--- config.mk ---
export PLATFORM = ihp-sg13g2
export DESIGN_NAME = fetch_ctrl
export DESIGN_NICKNAME = d
export VERILOG_FILES = /design/src/rtl/fetch_ctrl_pkg.sv /design/src/rtl/fetch_ctrl_ifid_reg.sv /design/src/rtl/fetch_ctrl.sv
export SDC_FILE = /design/constraint.sdc
export NUM_CORES = 1
export LEC_CHECK = 0
export ABC_AREA = 1
export BUFFER_PORTS_ARGS = -buffer_cell sg13g2_buf_2
export CAP_MARGIN = 5
export CORE_MARGIN = 24
export CORE_UTILIZATION = 25
export CTS_BUF_LIST = sg13g2_buf_8
export CTS_CLUSTER_DIAMETER = 120
export DETAILED_ROUTE_END_ITERATION = 10
export SLEW_MARGIN = 15
export SYNTH_ARGS = -nofsm -noshare
export SYNTH_HDL_FRONTEND = slang
export SYNTH_SLANG_ARGS = --single-unit
--- constraint.sdc ---
create_clock -name clk -period 3 [get_ports clk]
set_clock_uncertainty 0.15 [all_clocks]
set_input_delay 0.3 -clock clk [delete_from_list [all_inputs] [get_ports clk]]
set_output_delay 0.3 -clock clk [all_outputs]
set_load 0.02 [all_outputs]
--- src/rtl/fetch_ctrl_pkg.sv ---
// Shared pipeline constants: instruction width, NOP bubble encoding, fetch FSM states.
package fetch_ctrl_pkg;

    localparam int unsigned INSTR_W = 16;
    localparam int unsigned PC_W    = 16;

    // Encoding placed in IF/ID whenever the latch is flushed to a bubble.
    localparam logic [INSTR_W-1:0] NOP_ENC = 16'h0800;

    typedef enum logic [1:0] {
        RUN     = 2'd0,
        DRAIN   = 2'd1,
        HALT_ST = 2'd2
    } fetch_state_e;

endpackage

--- src/rtl/fetch_ctrl_ifid_reg.sv ---
// IF/ID pipeline latch with write enable and bubble flush.
module ifid_reg
    import fetch_ctrl_pkg::*;
#(
    parameter logic [INSTR_W-1:0] NOP_INSTR = NOP_ENC
) (
    input  logic               clk,
    input  logic               rst_n,
    input  logic               write_en,
    input  logic               flush,
    input  logic [INSTR_W-1:0] instr,
    input  logic [PC_W-1:0]    pc2,
    output logic [INSTR_W-1:0] ifid_instr,
    output logic [PC_W-1:0]    ifid_pc2,
    output logic               ifid_valid
);

    // Reset beats flush beats load; flush leaves pc2 untouched since a bubble never uses it.
    always_ff @(posedge clk) begin
        if (!rst_n) begin
            ifid_instr <= NOP_INSTR;
            ifid_pc2   <= '0;
            ifid_valid <= 1'b0;
        end else if (flush) begin
            ifid_instr <= NOP_INSTR;
            ifid_valid <= 1'b0;
        end else if (write_en) begin
            ifid_instr <= instr;
            ifid_pc2   <= pc2;
            ifid_valid <= 1'b1;
        end
    end

endmodule

--- src/rtl/fetch_ctrl.sv ---
// Fetch stage: PC register, redirect/stall handling and HALT drain sequencing.
module fetch_ctrl
    import fetch_ctrl_pkg::*;
#(
    parameter logic [INSTR_W-1:0] NOP_INSTR    = NOP_ENC,
    parameter int unsigned        DRAIN_CYCLES = 3
) (
    input  logic               clk,
    input  logic               rst_n,
    input  logic               pcWrite,
    input  logic               ifid_write,
    input  logic               branch_taken,
    input  logic [PC_W-1:0]    branch_target,
    input  logic               halt_dec,
    input  logic [INSTR_W-1:0] imem_instr,
    output logic [PC_W-1:0]    imem_addr,
    output logic [INSTR_W-1:0] ifid_instr,
    output logic [PC_W-1:0]    ifid_pc2,
    output logic               ifid_valid,
    output logic               halted
);

    localparam int unsigned CNT_W = $clog2(DRAIN_CYCLES) + 1;

    fetch_state_e     state_q, state_d;
    logic [CNT_W-1:0] cnt_q, cnt_d;
    logic [PC_W-1:0]  pc_q, pc_d;
    logic [PC_W-1:0]  pc_plus2;
    logic             ifid_we;
    logic             ifid_flush;

    assign pc_plus2  = pc_q + PC_W'(2);
    assign imem_addr = pc_q;

    // State, drain counter, PC and halted flag registers.
    always_ff @(posedge clk) begin
        if (!rst_n) begin
            state_q <= RUN;
            cnt_q   <= '0;
            pc_q    <= '0;
            halted  <= 1'b0;
        end else begin
            state_q <= state_d;
            cnt_q   <= cnt_d;
            pc_q    <= pc_d;
            halted  <= (state_d == HALT_ST);
        end
    end

    // Next-state and control: redirect > halt > per-signal hold > sequential fetch.
    always_comb begin
        state_d    = state_q;
        cnt_d      = cnt_q;
        pc_d       = pc_q;
        ifid_we    = 1'b0;
        ifid_flush = 1'b0;
        case (state_q)
            RUN: begin
                if (branch_taken) begin
                    pc_d       = branch_target;
                    ifid_flush = 1'b1;
                end else if (halt_dec) begin
                    ifid_flush = 1'b1;
                    state_d    = DRAIN;
                    cnt_d      = CNT_W'(DRAIN_CYCLES - 1);
                end else begin
                    if (pcWrite) begin
                        pc_d = pc_plus2;
                    end
                    ifid_we = ifid_write;
                end
            end
            DRAIN: begin
                if (cnt_q == '0) begin
                    state_d = HALT_ST;
                end else begin
                    cnt_d = cnt_q - CNT_W'(1);
                end
            end
            HALT_ST: begin
            end
            default: begin
                state_d = RUN;
            end
        endcase
    end

    ifid_reg #(
        .NOP_INSTR (NOP_INSTR)
    ) u_ifid_reg (
        .clk        (clk),
        .rst_n      (rst_n),
        .write_en   (ifid_we),
        .flush      (ifid_flush),
        .instr      (imem_instr),
        .pc2        (pc_plus2),
        .ifid_instr (ifid_instr),
        .ifid_pc2   (ifid_pc2),
        .ifid_valid (ifid_valid)
    );

endmodule

==> out/qor.csv, run 1 <==
metric,value,unit
status,completed,
final hold vios,0,
number of synthesized register bits,54,
Pre-antenna DRT Iters,4,
TritonCTS Buffers,9,
Yosys warning count,1,
RSZ-0062 raised after global routing,no,
Initial DRC Count,83,
setup bufs post-CTS,0,
compound-gate portion of the synthesized area,22.5,%
Final period util,65.3,%
initial antenna violation count,0,
HPWL after DPL,9.52,mm
Metal4 WL,49,um
H-Tree Depth,3,
Final Core Density,33.8,%
Hold WC Path Type,flop to flop,
CTS tree,done,
maximum clock rate,510,MHz
Crit path max-delay family,simple AND/OR/NAND/NOR gates,
CP arrival,1.86,ns
CP required,2.90,ns
clk slew on worst S/H paths,0.03,ns
Gate Count Post-Synth,304,
post-CTS resize count,0,
Tmin final,1.96,ns
wire length on Metal2,5.89,mm
CTS Hold Bufs,0,
CP Capture Type,flop,
# Taps,0,
crit path max fanout,6,
# placed instances,449,
ordered list of cells on the worst path,nand2_2 > nor3_2 > nand4_1 > nor3_2 > nand3_1 > nor3_2 > nand3_1 > nand3_1 > nand2_1 > a21oi_2,
Starting Density,26.2,%
drt drc,0,
first-pass GRT wire length,17.1,mm
critical path type,flop to flop,
largest net degree at the start of global routing,9,
max cap viols,0,
Max Buffers Root-to-Sink,2,
post-synthesis mux area share,0,%
XOR/XNOR Fraction of Synth Area,2.42,%
critical path launch point type,flop,
layout cell share with drive strength beyond 1,22.4,%
max-slew violation count,0,
ant diodes,0,
final-report setup violation count,0,
IO Count,88,
reg2reg setup slack,1.04,ns
delay of the slowest critical-path stage,0.28,ns
vias per cell,4.99,
total track usage,4.44,%
Peak supply drop,0.00208,V
post-synthesis simple-gate area fraction,10.1,%
dominant synthesized flop cell,dfrbpq_1,
Die X,187,um
Die Span Y,187,um
CP max-delay cell,nand4_1,
post-DR wirelength/cell,24.7,um
largest family of logic cells by synthesized area,compound AO/OA/AOI/OAI gates,
Rel. slew slack,86.7,%
max-fanout violation count,0,
clock root cell,buf_8,
WL Metal3,5.44,mm
Layout area overhead,28.9,%
Slew @ Worst Pin,0.334,ns
global route overflow,0,
via count,2295,
fin cells,460,
register area share after synthesis,55.2,%
Syn Area/Cell,15.8,um2
DIE AREA,0.0348,mm2
worst skew pair latency,0.17,ns
synth unique cells,25,
PD cells,261,mW/mm2
drt total wl,11.4,mm
leak pwr,0.776,uW
Antenna Nets Post-Route,0,
port buffer count,87,
Tot Pwr,1610,uW
nets,498,
GP Congestion,0.539,
WP buf/inv,0,
Sink Count,54,
TNS Setup,0,ns
number of global-route vias before repair,2411,
Site Rows,35,
Core Region,0.0183,mm2
mapped cell area,0.00480,mm2
==> cells in the mapped netlist (2+ instances only) <==
master / number / share of area [%]
a21oi_1: 60 / 11
xor2_1: 3 / 0.91
buf_4: 2 / 0.61
nor3_2: 3 / 1.0
a221oi_1: 6 / 1.8
nor2b_1: 3 / 0.57
a21o_1: 4 / 1.1
buf_1: 13 / 2.0
inv_1: 51 / 5.8
nand2_1: 27 / 4.1
and2_1: 3 / 0.57
xnor2_1: 5 / 1.5
buf_8: 2 / 0.98
inv_2: 2 / 0.30
o21ai_1: 41 / 7.8
nand3_1: 6 / 1.1
nor2_1: 12 / 1.8
dfrbpq_1: 54 / 55
==> report_power, final <==
part / total (uW) / internal (uW) / switching (uW)
sequential: 1040 / 1020 / 20.1
clock: 396 / 223 / 172
combinational: 177 / 64.4 / 112
==> path summary, 6_finish.rpt <==
check,start,endpoint,cells after the start
worst min-delay path,u_ifid_reg.ifid_instr[6],u_ifid_reg.ifid_instr[6],2
worst min register to register,u_ifid_reg.ifid_instr[6],u_ifid_reg.ifid_instr[6],2
worst max-delay path,imem_addr[1],imem_addr[15],10
worst max register to register,imem_addr[1],imem_addr[15],10
==> worst register-to-register path, delay by kind of cell (launching register included) <==
kind            cells  stage delay, ns
simple gates        9            1.38
compound gates      1            0.06
flops               1            0.25
==> per-stage QoR <==
step	cell area, um2	hold WS, ns	setup slack (ns)
3_3_place_gp	5960	0.125	1.14
5_1_grt	6180	0.157	0.839
4_1_cts	6180	0.138	1.05
2_1_floorplan	5180	0.115	1.26
6_report	6180	0.135	1.04
3_5_place_dp	5960	0.128	1.06
==> cells in the final DEF (no fill, tap or decap), types with 5 or more instances in the layout <==
master	instances
o21ai_1	41
dfrbpq_1	54
nand2_1	27
inv_1	53
nand3_1	6
buf_8	9
nor2_1	12
xnor2_1	5
tiehi	54
buf_2	87
a21oi_1	60
a221oi_1	6
buf_1	22
==> metal layers <==
metal / vias to the layer above / global-route usage (%) / part of all wire (%)
Metal1: 1300 / - / -
Metal5: - / 0 / 0
Metal3: 15 / 7.50 / 48
Metal2: 980 / 10.6 / 52
Metal4: 0 / 0 / 0.43
==> logic make-up after synthesis <==
family / after synthesis
AND/OR/NAND/NOR: 58
AO/OA/AOI/OAI: 113
other: 1
XOR/XNOR: 8
flip-flops: 54
buffers and inverters: 70
==> registers in the layout, summed over array words and instances (netlist names) <==
signal	count
u_ifid_reg.ifid_pc2	16
u_ifid_reg.ifid_valid	1
state_q	1
cnt_q	3
imem_addr	16
u_ifid_reg.ifid_instr	16
halted	1
==> cell type report <==
| type | count | area, um2 |
|---|---|---|
| fillers | 1237 | 12100 |
| flip-flops and latches | 54 | 2650 |
| multi-input cells | 179 | 1680 |
| repair buffers | 109 | 949 |
| tie cells | 54 | 392 |
| inverters | 53 | 292 |
| clock buffers | 9 | 212 |
| clock inverters | 2 | 10.9 |
Power figures use the tool's default switching activity.
==> run 2: changes to the inputs <==
--- a/config.mk
+++ b/config.mk
@@ -5,7 +5,7 @@
 export SDC_FILE = /design/constraint.sdc
 export NUM_CORES = 1
 export LEC_CHECK = 0
-export ABC_AREA = 1
+export ABC_AREA = 0
 export BUFFER_PORTS_ARGS = -buffer_cell sg13g2_buf_2
 export CAP_MARGIN = 5
 export CORE_MARGIN = 24
==> constraint.sdc (replaced) <==
create_clock -name clk -period 1.6 [get_ports clk]
set_clock_uncertainty 0.15 [all_clocks]
set_input_delay 0.16 -clock clk [delete_from_list [all_inputs] [get_ports clk]]
set_output_delay 0.16 -clock clk [all_outputs]
set_load 0.02 [all_outputs]
==> out/qor.csv, run 2 <==
metric,value,unit,change
status,completed,,unchanged
highest-count cells in the layout ignoring fill and taps,"90 x buf_2, 54 x dfrbpq_1, 54 x tiehi",,"was 87 x buf_2, 60 x a21oi_1, 54 x dfrbpq_1, 54 x tiehi, 53 x inv_1"
Antenna Nets Post-Route,0,,unchanged
clock root cell,buf_8,,unchanged
Gate Count Post-Synth,338,,was 304
largest net degree at the start of global routing,9,,unchanged
number of synthesized register bits,54,,unchanged
Starting Density,25.9,%,was 26.2%
layout cell share with drive strength beyond 1,22.0,%,was 22.4%
hold endpoint,u_ifid_reg.ifid_instr[7],,was u_ifid_reg.ifid_instr[6]
HPWL after DPL,11.0,mm,was 9.52 mm
final hold vios,0,,unchanged
Peak supply drop,0.00509,V,was 0.00208 V
combinational group share of total power,10.8,%,was 10.9%
global route overflow,0,,unchanged
max-fanout violation count,0,,unchanged
worst skew pair latency,0.17,ns,about the same
DIE AREA,0.0387,mm2,was 0.0348 mm2
Initial DRC Count,135,,was 83
CP arrival,1.31,ns,was 1.86 ns
post-DR wirelength/cell,26.8,um,was 24.7 um
CTS Hold Bufs,4,,was 0
drt total wl,13.3,mm,was 11.4 mm
Place WS,0.197,ns,was 1.06 ns
critical path type,flop to flop,,unchanged
"commonest non-fill, non-tap cell in the layout",buf_2,,unchanged
leading area contributor after synthesis,dfrbpq_1,,unchanged
number of fill cells,1455,,was 1237
ant diodes,0,,unchanged
Pre-antenna DRT Iters,4,,unchanged
drt drc,0,,unchanged
total track usage,4.62,%,was 4.44%
Layout area overhead,23.8,%,was 28.9%
hold depth,3,,was 2
max-slew violation count,0,,unchanged
Tot Pwr,3010,uW,was 1610 uW
Tmin final,1.40,ns,was 1.96 ns
clk slew on worst S/H paths,0.03,ns,about the same
Site Rows,38,,was 35
dominant synthesized flop cell,dfrbpq_1,,unchanged
internal power,2450,uW,was 1310 uW
GP Congestion,0.572,,was 0.539
reg2reg setup slack,0.20,ns,was 1.04 ns
register area share after synthesis,47.9,%,was 55.2%
FF-to-FF Start,state_q[0],,was imem_addr[1]
vias per cell,5.65,,was 4.99
Yosys warning count,1,,unchanged
post-CTS resize count,0,,unchanged
Clk network pwr share,24.8,%,was 24.5%
Reg2Reg Depth,6,,was 10
Yosys top cell area share,47.9,%,was 55.2%
initial antenna violation count,0,,unchanged
Die X,197,um,was 187 um
synth unique cells,34,,was 25
leak pwr,0.926,uW,was 0.776 uW
wire length on Metal2,6.38,mm,was 5.89 mm
first-pass GRT wire length,20.1,mm,was 17.1 mm
WL Metal3,6.60,mm,was 5.44 mm
CP Capture Type,flop,,unchanged
Hold WC Path Type,input pin to flop,,was flop to flop
synth top area cells,"dfrbpq_1 48%, a21oi_1 6.7%, o21ai_1 6.4%, nand2_1 5.1%, buf_8 3.8%",,"was dfrbpq_1 55%, a21oi_1 11%, o21ai_1 7.8%, inv_1 5.8%, nand2_1 4.1%"
Final WS setup,0.198,ns,was 1.04 ns
fin cells,496,,was 460
Max Buffers Root-to-Sink,2,,unchanged
via count,2801,,was 2295
Rel. slew slack,87.4,%,was 86.7%
RSZ-0062 raised after global routing,no,,unchanged
number of global-route vias before repair,2882,,was 2411
sequential power share,64.3,%,was 64.5%
PD cells,441,mW/mm2,was 261 mW/mm2
setup bufs post-CTS,0,,unchanged
Syn Area/Cell,16.3,um2,was 15.8 um2
TNS Setup,0,ns,unchanged
IO Count,88,,unchanged
Post-synth top cells,"54 x dfrbpq_1, 41 x a21oi_1, 39 x nand2_1, 39 x o21ai_1, 28 x nor2_1",,"was 60 x a21oi_1, 54 x dfrbpq_1, 51 x inv_1"
RR Endpoint,u_ifid_reg.ifid_pc2[6],,was imem_addr[15]
# Taps,0,,unchanged
H-Tree Depth,3,,unchanged
# placed instances,481,,was 449
switching pwr,566,uW,was 304 uW
CTS tree,done,,unchanged
Core Region,0.0213,mm2,was 0.0183 mm2
nets,534,,was 498
Metal4 WL,304,um,was 49 um
max cap viols,0,,unchanged
port buffer count,87,,unchanged
CP required,1.50,ns,was 2.90 ns
critical path launch point type,flop,,unchanged
Sink Count,54,,unchanged
top-count cell post-synth,dfrbpq_1,,was a21oi_1
Die Span Y,197,um,was 187 um
switch share,18.8,%,was 18.9%
crit path max fanout,8,,was 6
Final period util,87.6,%,was 65.3%
mapped cell area,0.00552,mm2,was 0.00480 mm2
Slew @ Worst Pin,0.316,ns,was 0.334 ns
TritonCTS Buffers,9,,unchanged
final-report setup violation count,0,,unchanged
maximum clock rate,713,MHz,was 510 MHz
worst hold start,imem_instr[7],,was u_ifid_reg.ifid_instr[6]
run 2: cell count changes in the layout (fill, tap and decap cells not counted), moves of 6 or more:
cell / before / now
nor3_1: 0 / 9
xnor2_1: 5 / 13
and3_1: 1 / 10
nand4_1: 1 / 7
nand2_1: 27 / 39
nor2_1: 12 / 28
a21oi_1: 60 / 41
a22oi_1: 1 / 8
inv_1: 53 / 7
and2_1: 3 / 13
run 2: cell type report:
class	count	area [um2]	area share, %
timing repair buffer	121	1100	16.1
inverter	7	41.7	0.611
sequential	54	2650	38.7
multi-input combinational	249	2430	35.6
clock inverter	2	10.9	0.159
clock buffer	9	212	3.11
tie	54	392	5.74
run 2: worst max-delay path by stage:
stage	from	end	slack, ns	cells after the start
after floorplan	imem_addr[2]	imem_addr[14]	0.34	5
after global placement	state_q[0]	u_ifid_reg.ifid_pc2[7]	0.24	6
after detailed placement	state_q[0]	u_ifid_reg.ifid_pc2[6]	0.20	6
after CTS	state_q[0]	u_ifid_reg.ifid_pc2[6]	0.17	6
after global routing	halted	u_ifid_reg.ifid_pc2[7]	0.08	6
final	state_q[0]	u_ifid_reg.ifid_pc2[6]	0.20	6
run 2: cell families (layout without fill, tap and decap cells):
logic type / count (synthesis) / after routing / synth area share, %
compound gates: 98 / 98 / 17.2
xor+xnor: 14 / 14 / 3.68
buf+inv: 34 / 139 / 7.95
flops: 54 / 54 / 47.9
mux: 2 / 2 / 0.657
other cells: 1 / 54 / 0.131
simple gates: 135 / 135 / 22.4
run 2: routing by layer:
metal   track usage, %  part of all wire [%]
Metal5               0                  0.17
Metal2            10.7                    48
Metal4               0                   2.3
Metal3            8.06                    50
run 2: critical path: stages, from the launching register on:
cell and delay, ns:
dfrbpq_1 0.23, nor4_2 0.22, and2_1 0.23, buf_2 0.18, buf_4 0.14, o21ai_1 0.06
a21oi_1 0.07
run 2: power by group through the flow:
stage,clock (uW),sequential (uW),combinational [uW]
floorplan,0,1980,189
global placement,0,1950,319
detailed placement,0,1960,321
CTS,772,1940,329
global route,824,1940,364
finish,749,1940,326
run 2: through the flow:
stage | instance area (um2) | hold WS, ns | util (%)
after global routing | 6830 | 0.00493 | 32.1
after floorplan | 5910 | 0.0986 | -
after global placement | 6540 | 0.110 | 30.7
final | 6830 | 0.0143 | 32.1
after CTS | 6830 | 0.000581 | 32.1
after detailed placement | 6540 | 0.121 | 30.7
==> run 3: changes to the inputs <==
--- a/config.mk
+++ b/config.mk
@@ -8,6 +8,7 @@
 export ABC_AREA = 0
 export BUFFER_PORTS_ARGS = -buffer_cell sg13g2_buf_2
 export CAP_MARGIN = 5
+export CORE_ASPECT_RATIO = 0.8
 export CORE_MARGIN = 24
 export CORE_UTILIZATION = 25
 export CTS_BUF_LIST = sg13g2_buf_8
==> out/qor.csv, run 3 (synthesis results as in run 2) <==
metric,value,unit,change
status,completed,,unchanged
Antenna Nets Post-Route,0,,unchanged
worst skew pair latency,0.18,ns,was 0.17 ns
CP arrival,1.36,ns,was 1.31 ns
"commonest non-fill, non-tap cell in the layout",buf_2,,unchanged
HPWL after DPL,11.1,mm,was 11.0 mm
drt total wl,13.6,mm,was 13.3 mm
post-DR wirelength/cell,27.0,um,was 26.8 um
WL Metal3,5.92,mm,was 6.60 mm
Starting Density,25.9,%,about the same
Final period util,91.0,%,was 87.6%
port buffer count,87,,unchanged
Peak supply drop,0.00568,V,was 0.00509 V
TritonCTS Buffers,9,,unchanged
CTS tree,done,,unchanged
TNS Setup,0,ns,unchanged
IO Count,88,,unchanged
Rel. slew slack,86.2,%,was 87.4%
first element of the critical path,imem_addr[3],,was state_q[0]
RR Endpoint,imem_addr[15],,was u_ifid_reg.ifid_pc2[6]
critical path type,flop to flop,,unchanged
initial antenna violation count,0,,unchanged
ant diodes,0,,unchanged
Pre-antenna DRT Iters,4,,unchanged
Die X,214,um,was 197 um
max-slew violation count,0,,unchanged
Metal4 WL,153,um,was 304 um
capture point of the critical path,imem_addr[15],,was u_ifid_reg.ifid_pc2[6]
post-CTS resize count,0,,unchanged
Critical Path Stages,4,,was 6
total track usage,4.62,%,about the same
Reg2Reg Depth,4,,was 6
clock root cell,buf_8,,unchanged
Die Span Y,181,um,was 197 um
Hold WC Path Type,input pin to flop,,unchanged
first-pass GRT wire length,20.4,mm,was 20.1 mm
vias per cell,5.58,,was 5.65
PD cells,437,mW/mm2,was 441 mW/mm2
max-fanout violation count,0,,unchanged
layout cell share with drive strength beyond 1,21.3,%,was 22.0%
CP max-delay cell,nand4_1,,was dfrbpq_1
CP Capture Type,flop,,unchanged
H-Tree Depth,3,,unchanged
RSZ-0062 raised after global routing,no,,unchanged
ordered list of cells on the worst path,nand4_1 > or4_1 > a221oi_1 > o21ai_1,,was nor4_2 > and2_1 > buf_2 > buf_4 > o21ai_1 > a21oi_1
FF-to-FF Start,imem_addr[3],,was state_q[0]
via count,2806,,was 2801
number of global-route vias before repair,2856,,was 2882
number of fill cells,1442,,was 1455
fin cells,503,,was 496
Tmin final,1.46,ns,was 1.40 ns
# Taps,0,,unchanged
Core Region,0.0213,mm2,about the same
reg2reg setup slack,0.14,ns,was 0.20 ns
GP Congestion,0.490,,was 0.572
max cap viols,0,,unchanged
# placed instances,484,,was 481
wire length on Metal2,7.51,mm,was 6.38 mm
Max Buffers Root-to-Sink,2,,unchanged
leak pwr,0.925,uW,was 0.926 uW
delay of the slowest critical-path stage,0.35,ns,was 0.23 ns
FF+latch area,0.00265,mm2,unchanged
final-report setup violation count,0,,unchanged
crit path max fanout,7,,was 8
final hold vios,0,,unchanged
Slew @ Worst Pin,0.346,ns,was 0.316 ns
CP required,1.50,ns,about the same
clk slew on worst S/H paths,0.03,ns,about the same
drt drc,0,,unchanged
Crit path max-delay family,simple AND/OR/NAND/NOR gates,,unchanged
WP buf/inv,0,,was 2
largest net degree at the start of global routing,9,,unchanged
Site Rows,34,,was 38
Sink Count,54,,unchanged
Layout area overhead,25.4,%,was 23.8%
highest-count cells in the layout ignoring fill and taps,"87 x buf_2, 54 x dfrbpq_1, 54 x tiehi",,"was 90 x buf_2, 54 x dfrbpq_1, 54 x tiehi"
area taken by multi-input logic gates,0.00243,mm2,unchanged
DIE AREA,0.0387,mm2,about the same
critical path launch point type,flop,,unchanged
global route overflow,0,,unchanged
Initial DRC Count,145,,was 135
Final Core Density,32.4,%,was 32.1%
nets,541,,was 534
maximum clock rate,687,MHz,was 713 MHz
worst hold start,imem_instr[8],,was imem_instr[7]
run 3: worst min path at each step:
| stage | endpoint | slack, ns | cells past startpoint |
|---|---|---|---|
| finish | u_ifid_reg.ifid_instr[8] | 0.01 | 3 |
| global route | u_ifid_reg.ifid_instr[8] | 0.0001 | 3 |
| CTS | u_ifid_reg.ifid_instr[10] | 0.0008 | 3 |
| detailed placement | cnt_q[2] | 0.12 | 2 |
| global placement | cnt_q[2] | 0.11 | 2 |
| floorplan | cnt_q[2] | 0.1 | 2 |
run 3: per-layer routing:
| layer | track usage (%) | part of all wire (%) | up-vias |
|---|---|---|---|
| Metal5 | 0 | 0 | - |
| Metal2 | 11.6 | 55 | 1269 |
| Metal3 | 7.33 | 44 | 41 |
| Metal1 | - | - | 1496 |
| Metal4 | 0 | 1.1 | 0 |
run 3: cell type report:
| type | instances | area share, % |
|---|---|---|
| Clock inverter | 2 | 0.157 |
| Sequential cell | 54 | 38.2 |
| Inverter | 7 | 0.603 |
| Clock buffer | 9 | 3.07 |
| Timing Repair Buffer | 128 | 17.2 |
| Multi-Input combinational cell | 249 | 35.1 |
| Tie cell | 54 | 5.66 |
run 3: power breakdown:
part / internal [uW] / switching (uW)
Sequential: 1900 / 38.6
Combinational: 137 / 197
Clock: 418 / 336
Total: 2450 / 571
run 3: stage by stage:
step | power [uW] | hold slack (ns) | instance area, um2 | worst slack, ns
floorplan | 2160 | 0.0986 | 5910 | 0.344
global placement | 2270 | 0.111 | 6570 | 0.228
detailed placement | 2280 | 0.121 | 6570 | 0.200
CTS | 3050 | 0.000840 | 6890 | 0.167
global route | 3150 | 0.000142 | 6920 | 0.0366
finish | 3030 | 0.0140 | 6920 | 0.144
run 3: what timing repair did:
action	CTS	global route
endpoints found under the hold margin	6	2
hold buffers	6	2
setup buffers	0	0
run 3: worst reg2reg max path, stage by stage (launching register included):
cell,delay [ns]
dfrbpq_1,0.26
nand4_1,0.35
or4_1,0.33
a221oi_1,0.16
o21ai_1,0.09
